### src/rtl/spi_master_pkg.sv
// ============================================================================
// Module      : spi_master_pkg
// Description : Shared types and register-field positions for the SPI master.
// Revision    : 1.0 - initial release
// ============================================================================
`default_nettype none

package spi_master_pkg;

    localparam int c_MAX_DATA_WIDTH = 32;

    typedef enum logic [0:0] {
        IDLE = 1'b0,
        XFER = 1'b1
    } spi_state_t;

    // Setup register field positions (GPMC-mapped register file)
    localparam int c_SETUP_RST_BIT   = 0;
    localparam int c_SETUP_START_BIT = 1;
    localparam int c_SETUP_CPOL_BIT  = 2;
    localparam int c_SETUP_CPHA_BIT  = 3;
    localparam int c_SETUP_CS_BIT    = 4;
    localparam int c_SETUP_BPW_LSB   = 5;
    localparam int c_SETUP_BPW_MSB   = 9;
    localparam int c_SETUP_DIV_LSB   = 10;
    localparam int c_SETUP_DIV_MSB   = 15;

    // Status register field positions
    localparam int c_STATUS_BUSY_BIT     = 0;
    localparam int c_STATUS_NEW_DATA_BIT = 1;

endpackage

`default_nettype wire

### src/rtl/spi_master_clk_div.sv
// ============================================================================
// Module      : spi_clk_div
// Description : SCK half-period counter producing phase and edge strobes.
// Revision    : 1.0 - initial release
// ============================================================================
`default_nettype none

module spi_clk_div (
    input  logic       clk,
    input  logic       rst,
    input  logic       i_en,
    input  logic [5:0] i_div,
    output logic       o_lead_edge,
    output logic       o_trail_edge,
    output logic       o_phase
);

    logic [5:0] r_cnt;
    logic       r_phase;
    logic       w_tick;

    // A tick marks the last cycle of a half-period; the phase flips on it.
    assign w_tick = i_en && (r_cnt == i_div);

    always_ff @(posedge clk) begin
        if (rst || !i_en) begin
            r_cnt   <= 6'd0;
            r_phase <= 1'b0;
        end else if (w_tick) begin
            r_cnt   <= 6'd0;
            r_phase <= ~r_phase;
        end else begin
            r_cnt   <= r_cnt + 6'd1;
        end
    end

    assign o_lead_edge  = w_tick & ~r_phase;
    assign o_trail_edge = w_tick &  r_phase;
    assign o_phase      = r_phase;

endmodule

`default_nettype wire

### src/rtl/spi_master.sv
// ============================================================================
// Module      : spi_master
// Description : Single-word SPI master, 1..32 bits, all CPOL/CPHA modes.
// Revision    : 1.0 - initial release
// ============================================================================
`default_nettype none

module spi_master
    import spi_master_pkg::*;
#(
    parameter int MAX_DATA_WIDTH = c_MAX_DATA_WIDTH
) (
    input  logic                      clk,
    input  logic                      rst,
    input  logic                      start,
    input  logic                      cpol,
    input  logic                      cpha,
    input  logic [4:0]                bits_per_word,
    input  logic [5:0]                div,
    input  logic [MAX_DATA_WIDTH-1:0] data_in,
    output logic [MAX_DATA_WIDTH-1:0] data_out,
    input  logic                      miso,
    output logic                      mosi,
    output logic                      sck,
    output logic                      busy,
    output logic                      new_data
);

    localparam int c_SHW = $clog2(MAX_DATA_WIDTH + 1);

    spi_state_t                r_state;
    logic                      r_start_q;
    logic                      r_cpol;
    logic                      r_cpha;
    logic [4:0]                r_bpw;
    logic [5:0]                r_div;
    logic [MAX_DATA_WIDTH-1:0] r_tx;
    logic [MAX_DATA_WIDTH-1:0] r_rx;
    logic [MAX_DATA_WIDTH-1:0] r_data_out;
    logic [5:0]                r_half_cnt;
    logic                      r_busy;
    logic                      r_new_data;
    logic                      r_mosi;

    logic                      w_start_evt;
    logic                      w_en;
    logic                      w_lead;
    logic                      w_trail;
    logic                      w_phase;
    logic                      w_last;
    logic [c_SHW-1:0]          w_shamt;
    logic [MAX_DATA_WIDTH-1:0] w_tx_aligned;
    logic [MAX_DATA_WIDTH-1:0] w_rx_shift;
    logic [MAX_DATA_WIDTH-1:0] w_rx_final;

    assign w_start_evt = start & ~r_start_q;
    assign w_en        = (r_state == XFER);

    // TX word is left-aligned so the current bit always sits at the top.
    assign w_shamt      = c_SHW'(MAX_DATA_WIDTH - 1) - c_SHW'(bits_per_word);
    assign w_tx_aligned = data_in << w_shamt;

    assign w_rx_shift = {r_rx[MAX_DATA_WIDTH-2:0], miso};
    // With CPHA=1 the final sample lands on the very edge that completes.
    assign w_rx_final = r_cpha ? w_rx_shift : r_rx;
    assign w_last     = w_trail && (r_half_cnt == {r_bpw, 1'b1});

    spi_clk_div u_clk_div (
        .clk          (clk),
        .rst          (rst),
        .i_en         (w_en),
        .i_div        (r_div),
        .o_lead_edge  (w_lead),
        .o_trail_edge (w_trail),
        .o_phase      (w_phase)
    );

    always_ff @(posedge clk) begin
        if (rst) begin
            r_state    <= IDLE;
            r_start_q  <= 1'b0;
            r_cpol     <= 1'b0;
            r_cpha     <= 1'b0;
            r_bpw      <= 5'd0;
            r_div      <= 6'd0;
            r_tx       <= '0;
            r_rx       <= '0;
            r_data_out <= '0;
            r_half_cnt <= 6'd0;
            r_busy     <= 1'b0;
            r_new_data <= 1'b0;
            r_mosi     <= 1'b0;
        end else begin
            r_start_q <= start;
            case (r_state)
                IDLE: begin
                    if (w_start_evt) begin
                        r_state    <= XFER;
                        r_cpol     <= cpol;
                        r_cpha     <= cpha;
                        r_bpw      <= bits_per_word;
                        r_div      <= div;
                        r_tx       <= w_tx_aligned;
                        r_rx       <= '0;
                        r_half_cnt <= 6'd0;
                        r_busy     <= 1'b1;
                        r_new_data <= 1'b0;
                        r_mosi     <= cpha ? 1'b0 : w_tx_aligned[MAX_DATA_WIDTH-1];
                    end
                end
                XFER: begin
                    if (w_lead) begin
                        if (r_cpha) begin
                            r_mosi <= r_tx[MAX_DATA_WIDTH-1];
                            r_tx   <= {r_tx[MAX_DATA_WIDTH-2:0], 1'b0};
                        end else begin
                            r_rx   <= w_rx_shift;
                        end
                    end
                    if (w_trail) begin
                        if (r_cpha) begin
                            r_rx   <= w_rx_shift;
                        end else begin
                            r_mosi <= r_tx[MAX_DATA_WIDTH-2];
                            r_tx   <= {r_tx[MAX_DATA_WIDTH-2:0], 1'b0};
                        end
                    end
                    if (w_lead || w_trail) begin
                        r_half_cnt <= r_half_cnt + 6'd1;
                    end
                    if (w_last) begin
                        r_state    <= IDLE;
                        r_data_out <= w_rx_final;
                        r_new_data <= 1'b1;
                        r_busy     <= 1'b0;
                        r_mosi     <= 1'b0;
                    end
                end
                default: r_state <= IDLE;
            endcase
        end
    end

    assign sck      = (w_en ? r_cpol : cpol) ^ w_phase;
    assign mosi     = r_mosi;
    assign busy     = r_busy;
    assign new_data = r_new_data;
    assign data_out = r_data_out;

endmodule

`default_nettype wire

### config.mk
export PLATFORM = asap7
export DESIGN_NAME = spi_master
export DESIGN_NICKNAME = d
export VERILOG_FILES = /design/src/rtl/spi_master_pkg.sv /design/src/rtl/spi_master_clk_div.sv /design/src/rtl/spi_master.sv
export SDC_FILE = /design/constraint.sdc
export NUM_CORES = 1
export LEC_CHECK = 0
export ABC_AREA = 1
export BUFFER_PORTS_ARGS = -buffer_cell BUFx2_ASAP7_75t_R
export CAP_MARGIN = 20
export CORE_MARGIN = 1
export CORE_UTILIZATION = 60
export CORNER = BC
export DETAILED_ROUTE_END_ITERATION = 12
export PLACE_DENSITY = 0.91
export SLEW_MARGIN = 10
export SYNTH_ARGS = -nofsm -noshare
export SYNTH_HDL_FRONTEND = slang
export SYNTH_SLANG_ARGS = --single-unit
### constraint.sdc
# times in ps, capacitances in fF
create_clock -name clk -period 250 [get_ports clk]
set_input_delay 25 -clock clk [delete_from_list [all_inputs] [get_ports clk]]
set_output_delay 25 -clock clk [all_outputs]
set_load 3 [all_outputs]
==> impl_metrics.json, run 1 <==
{
  "powerDensity_nw_per_um2": 15260,
  "grt-ovfl-total": 0,
  "clock-root-buffer": "BUFx4",
  "start_util": 0.6137,
  "design.die.area_sq_um": 284.1,
  "holdWs_ps": 1.892,
  "status": "finished clean",
  "ant_nets": 0,
  "slew_violations": 0,
  "synth.most_common_cell": "NAND2x1",
  "place_inst": 1263,
  "synth_warnings": 1,
  "setup_tns_ps": 0,
  "wl_m3_um": 1350,
  "port_buffers": 84,
  "register_area_sq_um": 37.08,
  "ys_seq_area_frac": 0.2797,
  "die_y_um": 16.85,
  "fillers": 977,
  "r2r_cells": 10,
  "cp_max_fo": 25,
  "hpwl_um": 1865,
  "vias": 9755,
  "drv_cap": 0,
  "cts_num_sinks": 127,
  "start_kind": "flip-flop",
  "synth_top_area_frac": 0.2797,
  "cts_tree": "built",
  "total_power_mw": 2.280,
  "worstPathRequired_ps": 302,
  "area_delta_synth_final_pct": 12.86,
  "core_area_sq_um": 215.7,
  "netlist_area_sq_um": 132.4,
  "drt-total-wl_um": 2558,
  "antenna-diode-count": 0,
  "skew_ps": 3.776,
  "route.m4.wl_um": 252,
  "synth_nets": 1151,
  "utilization": 0.6926,
  "m2_length_um": 906,
  "wl_per_cell_um": 1.926,
  "ios": 85,
  "row_count": 54,
  "setup_viol": 0,
  "cts_max_level": 4,
  "yosysTopAreaCell": "DFFHQNx1",
  "synthDistinctLibCells": 35,
  "min_period_ps": 245.8,
  "die_x_um": 16.85,
  "fin_crit_sh": 0.9834,
  "synth_ff_type": "DFFHQNx1",
  "relSlewSlack": 0.5624,
  "worst_slew_pin_slew_ps": 140.0,
  "synth-async-reset-ratio": 0,
  "clockBufferDepth": 2,
  "cp.arrival_ps": 298,
  "drt-pass1-iter-count": 4,
  "grt_usage": 0.1110,
  "grt_pass1_vias": 9001,
  "endpoint_kind": "flip-flop",
  "instances_no_fill": 1328,
  "finalNetCount": 1256,
  "yosys_register_bits": 127,
  "place_congestion": 0.5746,
  "synth_cells": 1102,
  "worstSkewPairLatency_ps": 63,
  "critPathKind": "reg2reg",
  "syn_avg_cell_area_sq_um": 0.1201,
  "numCtsBuffers": 17,
  "p_leak_nw": 96.32,
  "vdd_drop_max_mv": 9.746,
  "whs_path_depth": 4,
  "max_freq_mhz": 4068,
  "multi_input_area_sq_um": 84.32,
  "clkTransAtPathRegs_ps": 12,
  "drc": 0,
  "hold_path.class": "in2reg",
  "finalHoldViolations": 0,
  "synth_area_leaders": "DFFHQNx1, OAI21x1, AOI21x1, NAND2x1, NOR2x1",
  "drt_iter0_drc": 237,
  "drive_gt1_frac": 0.2680,
  "synth_common_cells": "NAND2x1, OAI21x1, DFFHQNx1, AOI21x1, INVx1",
  "grt_pass1_wl_um": 4196,
  "viasPerCell": 7.346,
  "grt_max_degree": 58
}
## timing repair
action | in CTS | in global routing
hold endpoints to repair | 18 | 2
gates resized for setup | 0 | 9
endpoints found under the setup margin | 0 | 36
hold buffers | 21 | 2
setup buffers | 0 | 9
## critical path: stages (launching register included)
cell and delay (ps):
DFFHQNx1 46, BUFx3 19, XOR2x2 23, NOR2x1 12, NAND2x2 18, NOR3x2 19, NAND2x2 19, NAND2x1 11
BUFx6f 18, AO21x1 26, OAI21x1 9
## cells in the final DEF (no fill, tap or decap), types with 3 or more instances in the layout
cell / n
AND2x2: 18
AND3x1: 27
AO21x1: 68
AOI21x1: 125
AOI22x1: 14
BUFx10: 17
BUFx12: 4
BUFx2: 107
BUFx24: 3
BUFx3: 37
BUFx6f: 14
DFFHQNx1: 124
DFFHQNx2: 3
INVx1: 117
INVx3: 3
INVx5: 4
NAND2x1: 135
NAND2x2: 24
NAND3x1: 9
NAND3x2: 3
NOR2x1: 106
NOR2x2: 8
NOR3x1: 8
OA211x2: 36
OA21x2: 20
OAI21x1: 135
OR2x2: 5
OR4x1: 15
XNOR2x2: 7
XOR2x2: 9
## registers in the layout (all words and copies together) (netlist names)
name and flops:
r_cpol 1, r_div 6, r_cpha 1, mosi 1, r_half_cnt 6, r_start_q 1
r_bpw 5, r_state 1, r_rx 32, new_data 1, r_tx 32, u_clk_div.o_phase 1
busy 1, data_out 32, u_clk_div.r_cnt 6
## layout make-up
class                           instances  share of cell area
Clock buffer                           25             0.03835
Multi-Input combinational cell        784              0.5643
Tap cell                              108             0.02108
Clock inverter                          7            0.004196
Sequential cell                       127              0.2481
Inverter                              117             0.03425
Timing Repair Buffer                  160             0.08968
## metal layers
metal  up-vias  GRT usage  share of wire
M1        3879          -              -
M2        5261     0.2516           0.35
M3         552     0.2352           0.53
M4          63    0.02535          0.099
M5           0    0.02382          0.019
M6           0          0              0
M7           -          0              0
## through the flow
stage / instance area, sq um / setup WS [ps]
final: 149.4 / 4.160
after global routing: 149.4 / -0.4645
after CTS: 148.0 / 3.854
after detailed placement: 140.2 / 5.105
after global placement: 140.2 / 10.73
after floorplan: 132.4 / 15.71
## cells by family after synthesis
| group | Yosys count | share of synthesized area |
|---|---|---|
| flip-flops | 127 | 0.2797 |
| AO/OA/AOI/OAI | 404 | 0.3439 |
| AND/OR/NAND/NOR | 364 | 0.2722 |
| buffers and inverters | 191 | 0.08469 |
| XOR/XNOR | 16 | 0.01938 |
## report_power, final
group | internal (mW) | leakage, nW | switching (mW)
combinational | 0.161 | 69.3 | 0.285
sequential | 0.797 | 21.0 | 0.0178
clock | 0.671 | 6.05 | 0.349
total | 1.63 | 96.3 | 0.651
## final timing paths
kind / start / end / slack, ps
worst max-delay path: r_div[2] / r_tx[10] / 4
worst min-delay path: div[2] / r_div[2] / 2
worst max register to register: r_div[2] / r_tx[10] / 4
worst min register to register: r_rx[31] / r_rx[31] / 36
(Power assumes the default switching activity.)
==> run 2, diff against run 1 <==
==> constraint.sdc (replaced) <==
# times in ps, capacitances in fF
create_clock -name clk -period 250 [get_ports clk]
set_input_delay 12.5 -clock clk [delete_from_list [all_inputs] [get_ports clk]]
set_output_delay 12.5 -clock clk [all_outputs]
set_load 3 [all_outputs]
==> run 2 against run 1 <==
Compared with the run above: clock skew hardly changed; clock power is 7% lower; core utilization hardly changed; worst hold slack better by 0.37 ps; final cell count is 0.75% higher; power is 3.1% lower; combinational power hardly changed; clock-buffer cell count is 1 lower; flip-flop and latch count stayed put; critical endpoint is now r_rx[8]; highest routed layer unchanged.
==> impl_metrics.json, run 2 (synthesis results as in run 1) <==
{
  "status": "finished clean",
  "ant_nets": 0,
  "m2_length_um": 908,
  "ios": 85,
  "design.die.area_sq_um": 284.1,
  "die_x_um": 16.85,
  "start_kind": "flip-flop",
  "p_leak_nw": 95.15,
  "grt_usage": 0.1092,
  "fin_crit_sh": 0.9769,
  "worstSkewPairLatency_ps": 62,
  "wl_m3_um": 1311,
  "hold_path.class": "in2reg",
  "critPathKind": "reg2reg",
  "vdd_drop_max_mv": 8.229,
  "cp.arrival_ps": 303,
  "cpMostUsedCell": "NOR2x2",
  "drive_gt1_frac": 0.2724,
  "finalNetCount": 1266,
  "row_count": 54,
  "grt_pass1_vias": 9086,
  "path_delay_family": "simple AND/OR/NAND/NOR gates",
  "clock-root-buffer": "BUFx4",
  "start_util": 0.6137,
  "setup_tns_ps": 0,
  "grt_pass1_wl_um": 4172,
  "cp_max_fo": 17,
  "core_area_sq_um": 215.7,
  "skew_ps": 3.767,
  "relSlewSlack": 0.6984,
  "min_period_ps": 244.2,
  "wl_per_cell_um": 1.859,
  "slew_violations": 0,
  "utilization": 0.6928,
  "final_cell_mix": "NAND2x1, OAI21x1, BUFx2",
  "route.m4.wl_um": 220,
  "vias": 9589,
  "drt_iter0_drc": 202,
  "powerDensity_nw_per_um2": 14780,
  "endpoint_kind": "flip-flop",
  "grt_max_degree": 44,
  "critPathMaxStageDelay_ps": 50,
  "cpMaxStageDelayCell": "DFFHQNx2",
  "antenna-diode-count": 0,
  "cts_max_level": 4,
  "cp_num_buf_inv": 2,
  "port_buffers": 84,
  "worstPathRequired_ps": 309,
  "cts_num_sinks": 127,
  "drv_cap": 0,
  "drt-total-wl_um": 2487,
  "max_freq_mhz": 4094,
  "setup_viol": 0,
  "grt-ovfl-total": 0,
  "drc": 0,
  "worst_slew_pin_slew_ps": 96.51,
  "cts_tree": "built",
  "drt-pass1-iter-count": 4,
  "finalHoldViolations": 0,
  "total_power_mw": 2.209,
  "highest_layer": "M5",
  "crit_chain": "INVx1, NAND2x1, NAND2x1, NOR2x2, NAND3x2, NOR2x2, NOR2x2, NOR2x2, BUFx6f, NAND2x2, OAI21x1",
  "clockBufferDepth": 2,
  "place_congestion": 0.5583,
  "layout_commonest_cell": "NAND2x1",
  "viasPerCell": 7.167,
  "hpwl_um": 1850,
  "area_delta_synth_final_pct": 12.90,
  "numCtsBuffers": 17,
  "die_y_um": 16.85,
  "clkTransAtPathRegs_ps": 11
}
-- run 2: final timing paths --
path | start | endpoint | slack (ps) | depth (start not counted)
worst max register to register | u_clk_div.r_cnt[1] | r_rx[8] | 6 | 11
worst min-delay path | div[2] | r_div[2] | 2 | 5
worst max-delay path | u_clk_div.r_cnt[1] | r_rx[8] | 6 | 11
worst min register to register | r_rx[31] | r_rx[31] | 36 | 1
-- run 2: final cells by class --
type / instances / area (sq um)
clock buffer: 24 / 5.132
clock inverter: 8 / 0.9331
fill: 1008 / 66.27
inverter: 117 / 5.118
multi-input combinational: 784 / 84.26
sequential: 127 / 37.06
tap: 108 / 3.149
timing repair buffer: 170 / 13.81
-- run 2: worst min-delay path: stages --
cell    delay, ps
BUFx2          11
BUFx2          12
BUFx2          12
OA21x2         15
BUFx2          12
-- run 2: per-stage QoR --
stage,hold WS (ps),setup slack [ps],cells,cell area [sq um]
after floorplan,14.65,15.71,1102,132.4
after global placement,28.74,8.799,1261,139.9
after detailed placement,29.35,2.725,1261,139.9
after CTS,0.07250,3.903,1334,149.0
after global routing,0.2226,-0.3521,1338,149.5
final,2.258,5.766,1338,149.5
-- run 2: report_power, final --
part           internal, mW  leakage (nW)  switching, mW
registers             0.797          20.9         0.0188
clock network         0.599          5.49          0.347
logic                 0.164          68.7          0.284
-- run 2: routing by layer --
metal,GRT usage,vias up
M7,0,-
M6,0,0
M5,0.02296,0
M4,0.02299,52
M3,0.2314,457
M2,0.2497,5182
M1,-,3898
-- run 2: repair_timing --
| item | in CTS | in global routing |
|---|---|---|
| gates resized for setup | 0 | 3 |
| hold buffers | 41 | 0 |
| setup buffers | 0 | 4 |
| endpoints found under the setup margin | 0 | 25 |
| hold endpoints to repair | 28 | 0 |
